$ cat src/rtl/boot_ctrl_pkg.sv
// Boot loader shared types: FSM states, stream constants, output flags.
// BOOT_CHECKSUM_EN adds the S_CHK trailer state.
package boot_ctrl_pkg;

    localparam int HDR_LEN        = 2;
    localparam int BYTES_PER_WORD = 4;
    localparam int IDX_W          = $clog2(BYTES_PER_WORD);

    typedef enum logic [2:0] {
        S_LEN0 = 3'd0,
        S_LEN1 = 3'd1,
        S_DATA = 3'd2,
`ifdef BOOT_CHECKSUM_EN
        S_CHK  = 3'd3,
`endif
        S_RUN  = 3'd4,
        S_ERR  = 3'd5
    } state_e;

    typedef struct packed {
        logic ready;
        logic core_reset;
        logic done;
        logic err;
    } flags_t;

    localparam flags_t FLAGS_RST = '{
        ready: 1'b0, core_reset: 1'b1, done: 1'b0, err: 1'b0
    };

    function automatic flags_t flags_of(input state_e s);
        flags_t f;
        f.ready      = (s != S_RUN) && (s != S_ERR);
        f.core_reset = (s != S_RUN);
        f.done       = (s == S_RUN);
        f.err        = (s == S_ERR);
        return f;
    endfunction

endpackage

$ cat src/rtl/boot_word_asm.sv
// Byte-to-word assembler: little-endian shift register and byte counter.
// Raises word_vld for one cycle after the last byte of a word.
module boot_word_asm
    import boot_ctrl_pkg::*;
(
    input  logic        clk,
    input  logic        reset,
    input  logic        clear,
    input  logic        push,
    input  logic [7:0]  data,
    output logic        last,
    output logic        word_vld,
    output logic [31:0] word
);

    logic [IDX_W-1:0] idx;

    assign last = (idx == IDX_W'(BYTES_PER_WORD - 1));

    always_ff @(posedge clk or negedge reset) begin
        if (!reset) begin
            idx      <= '0;
            word     <= '0;
            word_vld <= 1'b0;
        end else if (clear) begin
            idx      <= '0;
            word_vld <= 1'b0;
        end else begin
            word_vld <= push && last;
            if (push) begin
                // first byte drifts down to bits 7:0
                word <= {data, word[31:8]};
                idx  <= idx + 1'b1;
            end
        end
    end

endmodule

$ cat src/rtl/boot_ctrl.sv
// Boot controller: streams a length-prefixed image into instruction memory.
// BOOT_CHECKSUM_EN adds an 8-bit zero-sum trailer check before release.
module boot_ctrl
    import boot_ctrl_pkg::*;
#(
    parameter int IMEM_WORDS = 64
) (
    input  logic        clk,
    input  logic        reset,
    input  logic        boot_req,
    input  logic        in_valid,
    input  logic [7:0]  in_data,
    output logic        in_ready,
    output logic        imem_we,
    output logic [31:0] imem_addr,
    output logic [31:0] imem_wd,
    output logic        core_reset,
    output logic        boot_done,
    output logic        boot_err,
    output logic [15:0] word_cnt
);

    localparam logic [16:0] MAX_WORDS = 17'(IMEM_WORDS);
`ifdef BOOT_CHECKSUM_EN
    localparam state_e S_END = S_CHK;
`else
    localparam state_e S_END = S_RUN;
`endif

    state_e      state;
    state_e      state_d;
    flags_t      flags;
    logic [15:0] len_q;
    logic [15:0] n_hdr;
    logic        accept;
    logic        push;
    logic        last;
    logic        img_done;

    assign in_ready   = flags.ready & ~boot_req;
    assign core_reset = flags.core_reset;
    assign boot_done  = flags.done;
    assign boot_err   = flags.err;

    assign accept   = in_valid & in_ready;
    assign n_hdr    = {in_data, len_q[7:0]};
    assign img_done = (word_cnt == len_q);
    assign push     = accept && (state == S_DATA) && !img_done;

`ifdef BOOT_CHECKSUM_EN
    logic [7:0] csum;
    logic       sum_ok;
    assign sum_ok = (8'(csum + in_data) == 8'h00);
`endif

    boot_word_asm u_asm (
        .clk      (clk),
        .reset    (reset),
        .clear    (boot_req),
        .push     (push),
        .data     (in_data),
        .last     (last),
        .word_vld (imem_we),
        .word     (imem_wd)
    );

    always_comb begin
        state_d = state;
        if (boot_req) begin
            state_d = S_LEN0;
        end else begin
            unique case (state)
                S_LEN0: if (accept) state_d = S_LEN1;
                S_LEN1: if (accept) begin
                    if ({1'b0, n_hdr} > MAX_WORDS) state_d = S_ERR;
                    else if (n_hdr == 16'd0)       state_d = S_END;
                    else                           state_d = S_DATA;
                end
                // word_cnt reaches N in the final write cycle
                S_DATA: if (img_done) begin
`ifdef BOOT_CHECKSUM_EN
                    if (accept) state_d = sum_ok ? S_RUN : S_ERR;
                    else        state_d = S_CHK;
`else
                    state_d = S_RUN;
`endif
                end
`ifdef BOOT_CHECKSUM_EN
                S_CHK: if (accept) state_d = sum_ok ? S_RUN : S_ERR;
`endif
                default: ;
            endcase
        end
    end

    always_ff @(posedge clk or negedge reset) begin
        if (!reset) begin
            state     <= S_LEN0;
            flags     <= FLAGS_RST;
            len_q     <= '0;
            word_cnt  <= '0;
            imem_addr <= '0;
`ifdef BOOT_CHECKSUM_EN
            csum      <= '0;
`endif
        end else begin
            state <= state_d;
            flags <= flags_of(state_d);
            if (boot_req) begin
                len_q    <= '0;
                word_cnt <= '0;
`ifdef BOOT_CHECKSUM_EN
                csum     <= '0;
`endif
            end else begin
                if (accept && state == S_LEN0) len_q[7:0]  <= in_data;
                if (accept && state == S_LEN1) len_q[15:8] <= in_data;
                if (push && last) begin
                    imem_addr <= {14'd0, word_cnt, 2'b00};
                    word_cnt  <= word_cnt + 16'd1;
                end
`ifdef BOOT_CHECKSUM_EN
                if (accept) csum <= 8'(csum + in_data);
`endif
            end
        end
    end

endmodule
$ cat config.mk
export PLATFORM = ihp-sg13g2
export DESIGN_NAME = boot_ctrl
export DESIGN_NICKNAME = d
export VERILOG_FILES = /design/src/rtl/boot_ctrl_pkg.sv /design/src/rtl/boot_word_asm.sv /design/src/rtl/boot_ctrl.sv
export SDC_FILE = /design/constraint.sdc
export NUM_CORES = 1
export LEC_CHECK = 0
export BUFFER_PORTS_ARGS = -buffer_cell sg13g2_buf_2
export CORE_ASPECT_RATIO = 0.7
export CORE_MARGIN = 30
export CORE_UTILIZATION = 57
export CTS_BUF_LIST = sg13g2_buf_16
export DETAILED_ROUTE_END_ITERATION = 7
export PLACE_DENSITY = 0.87
export SLEW_MARGIN = 20
export SYNTH_ARGS = -nofsm -noshare
export SYNTH_HDL_FRONTEND = slang
export SYNTH_HIERARCHICAL = 1
export SYNTH_SLANG_ARGS = --single-unit
$ cat constraint.sdc
create_clock -name clk -period 3.1 [get_ports clk]
set_clock_uncertainty 0.1 [all_clocks]
set_input_delay 0 -clock clk [delete_from_list [all_inputs] [get_ports clk]]
set_output_delay 0 -clock clk [all_outputs]
set_load 0.01 [all_outputs]
# --- Yosys cells after proc, flatten, opt, wreduce, memory -nomap -nowiden ---
# Index checks and enable logic that the tools add are counted.
word_totals:
  input_bits: 12
  out_inout_bits: 85
  wordCells: 56
  regBits: 90
classes:
  n_eq_ne: 8
  bitwise: 3
  muxes: 15
  n_addsub: 2
  order_cmp: 1
  n_reduce_logical: 15
ops:
  columns: ["op", "count"]
  rows:
  - ["2-to-1 mux 16 bit", 3]
  - ["2-to-1 mux 3 bit", 6]
  - ["adder 16 x 1 -> 16 bit (second input constant)", 1]
  - ["equality test 16 bit", 1]
  - ["greater-than comparator 16 x 7 -> 1 bit (second input constant)", 1]
  - ["zero test 16 bit", 1]
  - ["2-to-1 mux 8 bit", 2]
  - ["case mux 3 bit (3 select lines)", 1]
  - ["nonzero test 2 bit", 4]
  - ["equality test 3 bit (second input constant)", 2]
  - ["logical AND 1 bit", 6]
  - ["!= test 3 bit (second input constant)", 2]
  - ["2-to-1 mux 2 bit", 2]
  - ["AND reduction 2 bit", 2]
  - ["equality test 3 x 1 -> 1 bit (second input constant)", 1]
  - ["equality test 3 x 2 -> 1 bit (second input constant)", 1]
  - ["zero test 3 bit", 1]
  - ["adder 2 x 1 -> 2 bit (second input constant)", 1]
  - ["bitwise AND 1 bit", 2]
  - ["equality test 2 bit (second input constant)", 1]
  - ["zero test 1 bit", 1]
  - ["2-to-1 mux 1 bit", 1]
  - ["NOT 1 bit", 1]

# --- Logic depth before layout (Yosys ltp) ---
# Gate-level depths: netlist (run 1).
depth:
  word_depth: 8
  mapped_depth: 10
  ltp_nobuf: 7

# --- Hierarchy ---
# The synthesis (run 1) kept the hierarchy.
modules_own_cells:
  columns: ["mod", "cells_per_inst", "n_inst", "seq_area_each_um2", "area_per_inst_um2"]
  rows:
  - ["boot_ctrl", 269, 1, 2694.4, 4902.1]
  - ["boot_word_asm", 80, 1, 1714.6, 2554.7]

# --- Worst setup path before layout (run 1) ---
# OpenSTA, ideal clock, no wires.
synth_path:
  path_type: "register -> register"
  from: "register word_cnt[1]"
  to: "register u_asm.word[0]"
  setup_slack_ns: 1.559
  synth_period_minus_slack_ns: 1.541
  path_stages_with_launch: 10
  t_required_ns: 2.882
  n_path_buf: 3
  arrival_time_ns: 1.323
  setup_ns: 0.118
  path_cell_list: "dfrbpq_1 -> xor2_1 -> nor4_1 -> and4_1 -> buf_2 -> nor2_1 -> nor2b_2 -> buf_8 -> buf_16 -> mux2_1"
synth_via:
  elab_chain_len: 4
synth_lines:
  columns: ["item", "line", "source"]
  rows:
  - ["start, declared", "boot_ctrl.sv:20", "output logic [15:0] word_cnt"]
  - ["start signal, assigned", "boot_ctrl.sv:120", "word_cnt <= word_cnt + 16'd1;"]
  - ["equality test 16 bit", "boot_ctrl.sv:47", "assign img_done = (word_cnt == len_q);"]
  - ["zero test 1 bit", "boot_ctrl.sv:48", "assign push = accept && (state == S_DATA) && !img_done;"]
  - ["logical AND 1 bit", "boot_ctrl.sv:48", null]
  - ["named net push", "boot_ctrl.sv:36", "logic push;"]
  - ["AND reduction 2 bit (no line)", null, null]
  - ["end signal, assigned", "boot_word_asm.sv:32", "word <= {data, word[31:8]};"]
  - ["end, declared", "boot_word_asm.sv:13", "output logic [31:0] word"]
# The timed path passes the listed nets, and every way through them passes these cells.
# A chain may end at the register's enable or synchronous reset.

# --- Worst setup path after layout (run 1) ---
layout_path:
  from: "input port boot_req"
  to: "register u_asm.word[22]"
layout_via:
  elab_chain_len: 6
layout_lines:
  columns: ["item", "line", "source"]
  rows:
  - ["start, declared", "boot_ctrl.sv:10", "input logic boot_req,"]
  - ["NOT 1 bit (no line)", null, null]
  - ["bitwise AND 1 bit", "boot_ctrl.sv:40", "assign in_ready = flags.ready & ~boot_req;"]
  - ["bitwise AND 1 bit", "boot_ctrl.sv:45", "assign accept = in_valid & in_ready;"]
  - ["logical AND 1 bit (2 in a row)", "boot_ctrl.sv:48", null]
  - ["named net push", "boot_ctrl.sv:36", null]
  - ["AND reduction 2 bit (no line)", null, null]
# The timed path passes the listed nets, and every way through them passes these cells.

==> flow_metrics.env, run 1 <==
export IMPL_outcome="complete, but fails checks"
export IMPL_violations="max-fanout violations"
export IMPL_netlist_area_mm2=0.00746
export IMPL_yosys_top_cells_count="dfrbpq_1, mux2_1, nand2_1"
export IMPL_hold_buffers=10
export IMPL_yosys_area_top_type="dfrbpq_1"
export IMPL_die_area_mm2=0.0306
export IMPL_synth_area_leaders="dfrbpq_1, mux2_1, xor2_1"
export IMPL_rows=25
export IMPL_min_period_ps=2430
export IMPL_cts_tree="built"
export IMPL_clock_sinks=90
export IMPL_portBuffers=80
export IMPL_holdWs_ps=107
export IMPL_crit_path_start_kind="primary input"
export IMPL_die_h_um=156
export IMPL_avgViaCountPerCell=6.17
export IMPL_numCtsBuffers=17
export IMPL_path_delay_family="simple AND/OR/NAND/NOR gates"
export IMPL_ys_warn_count=4
export IMPL_synth_xor_area_share_pct=4.67
export IMPL_hp_class="in2reg"
export IMPL_rsz0062_at_grt="false"
export IMPL_hpwl_mm=11.6
export IMPL_ys_types=34
export IMPL_maxSlewHeadroom_pct=80.6
export IMPL_ff_latch_area_mm2=0.00441
export IMPL_setup_tns_ps=0
export IMPL_postCtsResizedCells=0
export IMPL_drv_fanout=1
export IMPL_core_area_mm2=0.0129
export IMPL_p_per_area_mw_per_mm2=315
export IMPL_layout_drive_gt1_share_pct=22.2
export IMPL_area_growth_pct=21.7
export IMPL_cp_num_buf_inv=4
export IMPL_dieWidth_um=197
export IMPL_synth_mux_area_share_pct=12.8
export IMPL_drt_total_wl_mm=15.2
export IMPL_postCtsSetupBuffers=0
export IMPL_clk_transition_reported_paths_ps=20
export IMPL_path_cells="dlygate4sd3_1 -> buf_2 -> nor2b_1 -> nand4_1 -> nor2_1 -> nor2b_2 -> buf_1 -> buf_1 -> mux2_1"
export IMPL_yosysMostFrequentCell="dfrbpq_1"
export IMPL_drt_first_pass_iters=4
export IMPL_ys_ff_latch=90
export IMPL_synth_yosys_seq_area_share_pct=59.1
export IMPL_period_share_pct=78.4
export IMPL_synth_comb_area_leader="simple AND/OR/NAND/NOR gates"
export IMPL_htreeDepth=4
export IMPL_path_max_fanout=8
export IMPL_nets=482
export IMPL_worstMarginPinSlew_ps=487
export IMPL_ir_drop_uv=2860
export IMPL_crit_type="in2reg"
export IMPL_synthSimpleGateAreaFrac_pct=13.1
export IMPL_synth_top_area_share_pct=59.1
export IMPL_synth_compound_area_share_pct=3.79
export IMPL_final_hold_violation_count=0
export IMPL_fmax_mhz=411
export IMPL_slew_violations=0
export IMPL_cp_slowest_cell="nand4_1"
export IMPL_endpoint_kind="flip-flop"
export IMPL_worstPathRequired_ps=3090
export IMPL_cts_buffer_depth=2
export IMPL_setup_violations_final=0
export IMPL_grt_usage_pct=6.69
export IMPL_start_util_pct=57.9
export IMPL_ant_nets=0
export IMPL_vias=2925
export IMPL_gp_congestion=0.543
export IMPL_clockRootBuffer="buf_16"
export IMPL_clk_latency_ps=210
export IMPL_grt_max_degree=17
export IMPL_tapCellCount=0
export IMPL_pin_count=97
export IMPL_grt_pass1_wl_mm=22.8
export IMPL_wl_per_cell_um=32.1
export IMPL_multiInputGateArea_mm2=0.00256
export IMPL_syn_avg_cell_area_um2=21.4
export IMPL_nFillCells=534
export IMPL_diodes=0
export IMPL_max_stage_delay_ps=460
export IMPL_drt_iter0_markers=151
export IMPL_overflow=0
export IMPL_worst_ep_arrival_time_ps=2420
export IMPL_cp_common_cell="buf_1"
export IMPL_synth_cells=349
export IMPL_synth_main_ff_cell="dfrbpq_1"
export IMPL_antenna_found_initial=0
export IMPL_drc=0
export IMPL_max_cap_violations=0
export IMPL_grt_pass1_vias=3108
export IMPL_total_leakage_power_nw=312
[path summary, 6_finish.rpt]
check,startpoint,endpoint,slack [ps],depth (start not counted)
min reg2reg,imem_addr[6],imem_addr[6],180,2
min,in_valid,state[2],110,5
max reg2reg,flags[3],u_asm/word[22],720,7
max in group asynchronous,reset,word_cnt[3],1870,5
max,boot_req,u_asm/word[22],670,9
min in group asynchronous,reset,u_asm/word[23],270,2
[layout make-up]
cell class,instances,share of cell area [%]
clock buffer,17,8.49
clock inverter,6,0.360
inverter,17,1.02
multi-input combinational,209,28.2
sequential,90,48.6
tie,16,1.28
timing repair buffer,119,12.1
[report_power, final]
group	switching (mW)	total, mW	internal (mW)
logic	0.0683	0.107	0.0386
registers	0.0109	1.61	1.60
clock network	0.352	1.15	0.796
total	0.431	2.86	2.43
[cells by family after synthesis]
kind of cell,Yosys count
xor+xnor,24
simple gates,105
buf+inv,49
other cells,1
mux,52
compound gates,28
flops,90
[worst register-to-register path: stages (launching register included)]
cell and delay [ps]:
dfrbpq_1 190, nor2b_1 190, nand4_1 470, nor2_1 380, nor2b_2 270, buf_1 230
buf_1 240, mux2_1 210
[per-layer routing]
layer	vias up	wire, um	part of all wire, %	global-route usage, %
Metal1	1487	-	-	-
Metal2	1377	7900	52	16.4
Metal3	61	6970	46	11.0
Metal4	0	345	2.3	0
Metal5	-	0	0	0
[state kept, by name (all words and copies together) (netlist names)]
| signal | count |
|---|---|
| u_asm/word | 32 |
| imem_addr | 16 |
| boot_done | 1 |
| boot_err | 1 |
| len_q | 16 |
| u_asm/idx | 2 |
| core_reset | 1 |
| flags | 1 |
| u_asm/word_vld | 1 |
| word_cnt | 16 |
| state | 3 |
[cell usage in the layout (no fill, tap or decap)]
cell type / instances
nand4_1: 8
nor3_1: 3
a22oi_1: 10
or2_1: 1
buf_16: 17
nor2b_1: 9
or4_1: 3
xor2_1: 16
buf_2: 80
o21ai_1: 6
nor4_1: 9
xnor2_1: 8
nor2_1: 21
and3_1: 3
a21oi_1: 9
a21o_1: 3
mux2_2: 4
and4_1: 4
or4_2: 1
nand2_1: 27
buf_1: 29
inv_1: 23
nand3_1: 4
tielo: 16
nor2b_2: 1
nor3_2: 1
nand2b_1: 1
dlygate4sd3_1: 10
mux2_1: 48
dfrbpq_1: 90
and2_1: 7
and4_2: 1
or3_1: 1
[stage by stage]
stage	total power, mW	utilization [%]	setup slack, ps	instances	area, um2
final	2.86	70.5	669	474	9080
after global routing	2.92	70.5	529	474	9080
after CTS	2.87	70.5	664	474	9080
after detailed placement	1.71	63.0	749	441	8110
after global placement	1.71	63.0	935	441	8110
after floorplan	1.67	-	1560	364	7570
Note: power is estimated with default switching activity, not from simulation.
==> inputs of run 2 (changes only) <==
CORE_UTILIZATION = 49   (was 57)
PLACE_DENSITY = 0.8   (was 0.87)
clock period = 2.2 ns   (was 3.1 ns; I/O delays follow)
==> run 2 against run 1 <==
Register-to-register slack got worse by 410 ps. Largest cell class unchanged. Worst setup slack got worse by 410 ps. Combinational power increased by 43%. Routed wire length increased by 2.3%. Cell area increased by 0.24%. Global-route usage decreased by 0.52 points. The flow still finishes with violations (max-fanout violations). First-iteration DRC count decreased by 6.6%. Via count decreased by 1.1%. Flip-flop and latch count unchanged. Non-clock buffer count increased by 3.
==> flow_metrics.env, run 2 (synthesized netlist as in run 1, its figures left out) <==
export IMPL_portBuffers=80
export IMPL_worst_ep_arrival_time_ps=1920
export IMPL_outcome="complete, but fails checks"
export IMPL_path_max_fanout=8
export IMPL_drt_first_pass_iters=4
export IMPL_p_per_area_mw_per_mm2=444
export IMPL_die_area_mm2=0.0339
export IMPL_antenna_found_initial=0
export IMPL_period_share_pct=88.4
export IMPL_htreeDepth=4
export IMPL_grt_usage_pct=6.18
export IMPL_grt_pass1_vias=3159
export IMPL_gp_congestion=0.523
export IMPL_grt_pass1_wl_mm=23.1
export IMPL_cts_buffer_depth=2
export IMPL_ant_nets=0
export IMPL_max_cap_violations=0
export IMPL_layout_drive_gt1_share_pct=22.0
export IMPL_wl_per_cell_um=32.6
export IMPL_final_hold_violation_count=0
export IMPL_clockRootBuffer="buf_16"
export IMPL_power_mw=4.04
export IMPL_total_leakage_power_nw=437
export IMPL_cts_tree="built"
export IMPL_tapCellCount=0
export IMPL_hp_class="in2reg"
export IMPL_final_cell_mix="dfrbpq_1, buf_2, mux2_1"
export IMPL_rows=27
export IMPL_ir_drop_uv=5510
export IMPL_drt_total_wl_mm=15.6
export IMPL_drc=0
export IMPL_overflow=0
export IMPL_pin_count=97
export IMPL_area_growth_pct=22.0
export IMPL_worstMarginPinSlew_ps=400
export IMPL_fmax_mhz=514
export IMPL_rsz0062_at_grt="false"
export IMPL_fin_util_pct=60.7
export IMPL_crit_type="in2reg"
export IMPL_slew_violations=0
export IMPL_drt_iter0_markers=141
export IMPL_setup_violations_final=0
export IMPL_regMostFlops="u_asm/word"
export IMPL_worstPathRequired_ps=2180
export IMPL_largest_reg_flops=32
export IMPL_avgViaCountPerCell=6.07
export IMPL_endpoint_kind="flip-flop"
export IMPL_crit_path_start_kind="primary input"
export IMPL_clk_transition_reported_paths_ps=30
export IMPL_min_period_ps=1950
export IMPL_holdWs_ps=108
export IMPL_maxSlewHeadroom_pct=84.1
export IMPL_hpwl_mm=11.9
export IMPL_numCtsBuffers=17
export IMPL_grt_max_degree=17
export IMPL_mostFrequentLayoutCell="dfrbpq_1"
export IMPL_postCtsSetupBuffers=0
export IMPL_dieWidth_um=207
export IMPL_drv_fanout=1
export IMPL_start_util_pct=49.7
export IMPL_clock_sinks=90
export IMPL_core_area_mm2=0.0150
export IMPL_setup_tns_ps=0
export IMPL_clk_latency_ps=210
export IMPL_nets=485
export IMPL_diodes=0
export IMPL_violations="max-fanout violations"
export IMPL_vias=2894
export IMPL_die_h_um=163
run 2: changes by cell type in the layout (fill, tap and decap cells not counted), sizes merged:
cell | before | now
buf | 126 | 129
run 2: through the flow:
stage	cell area, um2	std cells	setup slack (ps)
2_1_floorplan	7570	364	659
6_report	9100	477	254
3_5_place_dp	8130	444	372
3_3_place_gp	8130	444	426
4_1_cts	9100	477	317
5_1_grt	9100	477	169
run 2: where the power goes:
part	internal, mW	total (mW)	switching [mW]
Sequential	2.25	2.26	0.0152
Combinational	0.0552	0.153	0.0982
Clock	1.12	1.62	0.501
Total	3.43	4.04	0.614
run 2: layout make-up:
class	instances	area, um2
Fill cell	714	5890
Tie cell	16	116
Timing Repair Buffer	122	1120
Inverter	17	92.5
Multi-Input combinational cell	209	2560
Sequential cell	90	4410
Clock inverter	6	32.7
Clock buffer	17	771
run 2: timing repair:
| item | 4_1_cts | 5_1_grt |
|---|---|---|
| endpoints found under the hold margin | 31 | 0 |
| hold buffers | 10 | 0 |
| resized for setup | 0 | 0 |
run 2: critical path, stage by stage:
cell and delay (ps):
dlygate4sd3_1 360, buf_2 110, nor2b_1 190, nand4_1 200
nor2_1 260, nor2b_2 290, buf_1 250, mux2_1 250
run 2: worst paths after layout:
check / cells past startpoint / from / end / slack [ps]
min in group asynchronous: 2 / reset / u_asm/word[11] / 290
worst max-delay path: 8 / boot_req / u_asm/word[0] / 250
worst min-delay path: 5 / in_valid / state[2] / 110
max in group asynchronous: 5 / reset / word_cnt[11] / 990
worst max register to register: 6 / flags[3] / u_asm/word[0] / 310
worst min register to register: 2 / imem_addr[10] / imem_addr[10] / 190
run 2: layer usage:
metal	wire length (um)	share of wire [%]	vias up	track usage [%]
Metal5	24	0.15	-	0
Metal4	233	1.5	6	0.158
Metal3	7150	46	42	10.3
Metal2	8160	52	1350	14.7
Metal1	-	-	1496	-
==> inputs of run 3 (changes only) <==
ABC_AREA = 1   (was unset)
CORE_UTILIZATION = 50   (was 49)
CTS_BUF_LIST = sg13g2_buf_8   (was sg13g2_buf_16)
PLACE_DENSITY = 0.81   (was 0.8)
==> run 3 against run 2 <==
The run still ends with max-fanout violations unresolved. Synthesized cell count is 27% higher. Clock power shrank 40%. Critical path type is now reg2reg. Cell count increased by 22%. Maximum frequency down 3.2%. Area after synthesis fell by 0.22%. Via count up 15%.
==> flow_metrics.env, run 3 <==
export IMPL_outcome="complete, but fails checks"
export IMPL_violations="max-fanout violations"
export IMPL_hp_class="in2reg"
export IMPL_layout_drive_gt1_share_pct=18.2
export IMPL_nets=591
export IMPL_ys_ff_latch=90
export IMPL_cts_tree="built"
export IMPL_p_per_area_mw_per_mm2=386
export IMPL_vias=3328
export IMPL_syn_avg_cell_area_um2=16.8
export IMPL_ff_latch_area_mm2=0.00441
export IMPL_antenna_found_initial=0
export IMPL_path_max_fanout=7
export IMPL_synth_yosys_seq_area_share_pct=59.3
export IMPL_setup_tns_ps=0
export IMPL_drt_iter0_markers=181
export IMPL_core_area_mm2=0.0143
export IMPL_largest_reg_flops=32
export IMPL_rsz0062_at_grt="false"
export IMPL_synth_area_leaders="dfrbpq_1, o21ai_1, nand2_1"
export IMPL_reg2reg_slack_ps=190
export IMPL_wl_per_cell_um=27.2
export IMPL_grt_usage_pct=6.45
export IMPL_fmax_mhz=498
export IMPL_synth_cells=443
export IMPL_overflow=0
export IMPL_die_area_mm2=0.0334
export IMPL_synth_top_area_share_pct=59.3
export IMPL_clockRootBuffer="buf_8"
export IMPL_gp_congestion=0.509
export IMPL_drt_total_wl_mm=15.8
export IMPL_drc=0
export IMPL_crit_type="reg2reg"
export IMPL_layout_setup_ws_ps=190
export IMPL_ir_drop_uv=6000
export IMPL_clock_sinks=90
export IMPL_total_leakage_power_nw=388
export IMPL_slew_violations=0
export IMPL_netlist_area_mm2=0.00744
export IMPL_drt_first_pass_iters=4
export IMPL_worstMarginPinSlew_ps=272
export IMPL_period_share_pct=91.4
export IMPL_setup_violations_final=0
export IMPL_fin_cells=583
export IMPL_max_cap_violations=0
export IMPL_min_period_ps=2010
export IMPL_ant_nets=0
export IMPL_crit_path_start_kind="flip-flop"
export IMPL_pin_count=97
export IMPL_yosys_area_top_type="dfrbpq_1"
export IMPL_worst_ep_arrival_time_ps=2020
export IMPL_grt_pass1_vias=3556
export IMPL_start_util_pct=52.1
export IMPL_avgViaCountPerCell=5.71
export IMPL_synth_main_ff_cell="dfrbpq_1"
export IMPL_nFillCells=746
export IMPL_clk_transition_reported_paths_ps=30
export IMPL_diodes=0
export IMPL_cts_buffer_depth=2
export IMPL_worstPathRequired_ps=2210
export IMPL_ys_warn_count=4
export IMPL_htreeDepth=4
export IMPL_final_cell_mix="dfrbpq_1, buf_2, inv_1"
export IMPL_drv_fanout=1
export IMPL_rows=26
export IMPL_area_growth_pct=19.0
export IMPL_mostFrequentLayoutCell="dfrbpq_1"
export IMPL_dieWidth_um=206
export IMPL_final_hold_violation_count=0
export IMPL_yosysMostFrequentCell="dfrbpq_1"
export IMPL_numCtsBuffers=17
export IMPL_hpwl_mm=12.7
export IMPL_maxSlewHeadroom_pct=89.2
export IMPL_portBuffers=80
export IMPL_place_inst=545
export IMPL_multiInputGateArea_mm2=0.00234
export IMPL_grt_max_degree=17
export IMPL_tapCellCount=0
export IMPL_yosys_top_cells_count="dfrbpq_1, inv_1, nand2_1, nor2_1, o21ai_1"
export IMPL_ys_types=28
export IMPL_regMostFlops="u_asm/word"
export IMPL_clk_latency_ps=230
export IMPL_grt_pass1_wl_mm=24.3
export IMPL_endpoint_kind="flip-flop"
export IMPL_pre_cts_slack_ps=402
export IMPL_die_h_um=162
-- run 3: cell types whose count changed in the layout (fill, tap and decap cells not counted), sizes merged, moves of 6 or more --
cell,change
buf,+11
a21oi,+10
o21ai,+40
xnor2,-8
nand3,+15
inv,+42
nand2,+29
nor2b,-7
a22oi,-10
nor4,-7
nor3,+19
mux2,-48
nand4,-6
nor2,+39
-- run 3: what timing repair did --
action	4_1_cts	5_1_grt
gates resized for setup	0	0
setup endpoints to repair	0	1
hold buffers	12	0
hold endpoints to repair	32	0
setup buffers	0	3
-- run 3: layout make-up --
class	instances	area share (%)
sequential	90	49.8
multi-input combinational	260	26.4
timing repair buffer	135	13.9
clock buffer	17	4.53
inverter	59	3.65
tie	16	1.31
clock inverter	6	0.369
-- run 3: path summary, 6_finish.rpt --
path,from,depth (start not counted),endpoint
worst max-delay path,word_cnt[13],12,u_asm/word[26]
worst min-delay path,in_valid,6,state[0]
worst max register to register,word_cnt[13],12,u_asm/word[26]
worst min register to register,imem_addr[12],2,imem_addr[12]
max in group asynchronous,reset,5,word_cnt[0]
min in group asynchronous,reset,2,state[0]
-- run 3: per-layer routing --
layer | GRT usage [%] | part of all wire, % | routed length [um] | vias up
Metal1 | - | - | - | 1729
Metal2 | 16.4 | 56 | 8840 | 1551
Metal3 | 10.1 | 43 | 6770 | 48
Metal4 | 0 | 1.5 | 230 | 0
Metal5 | 0 | 0 | 0 | -
-- run 3: cell families after synthesis --
group	count (synthesis)	synth area share, %
simple gates	171	18.7
xor+xnor	16	3.12
buf+inv	92	9.19
mux	4	1.00
other cells	1	0.0975
compound gates	69	8.63
flops	90	59.3
-- run 3: worst max-delay path, cell delays in order, from the launching register on --
cell           delay (ps)
dfrbpq_1              240
xor2_1                130
nor2_1                110
nand2_1                70
nor2_1                 60
nand2_1               140
and2_1                120
inv_1                  40
nor2_2                 50
nand2_1                40
dlygate4sd3_1         370
o21ai_1                50
dlygate4sd3_1         380
-- run 3: where the power goes --
| group | switching [mW] | internal (mW) | total (mW) |
|---|---|---|---|
| Combinational | 0.107 | 0.0665 | 0.174 |
| Clock | 0.409 | 0.571 | 0.979 |
| Sequential | 0.0219 | 2.24 | 2.26 |
-- run 3: per-stage QoR --
stage          cell area (um2)  hold WS, ps  util (%)  total power [mW]
2_1_floorplan             7550        -2.99         -              2.36
3_3_place_gp              8200         88.8      57.4              2.43
3_5_place_dp              8200         92.9      57.4              2.44
4_1_cts                   8830         85.1      61.8              3.43
5_1_grt                   8860          113      62.0              3.51
6_report                  8860         96.8      62.0              3.42
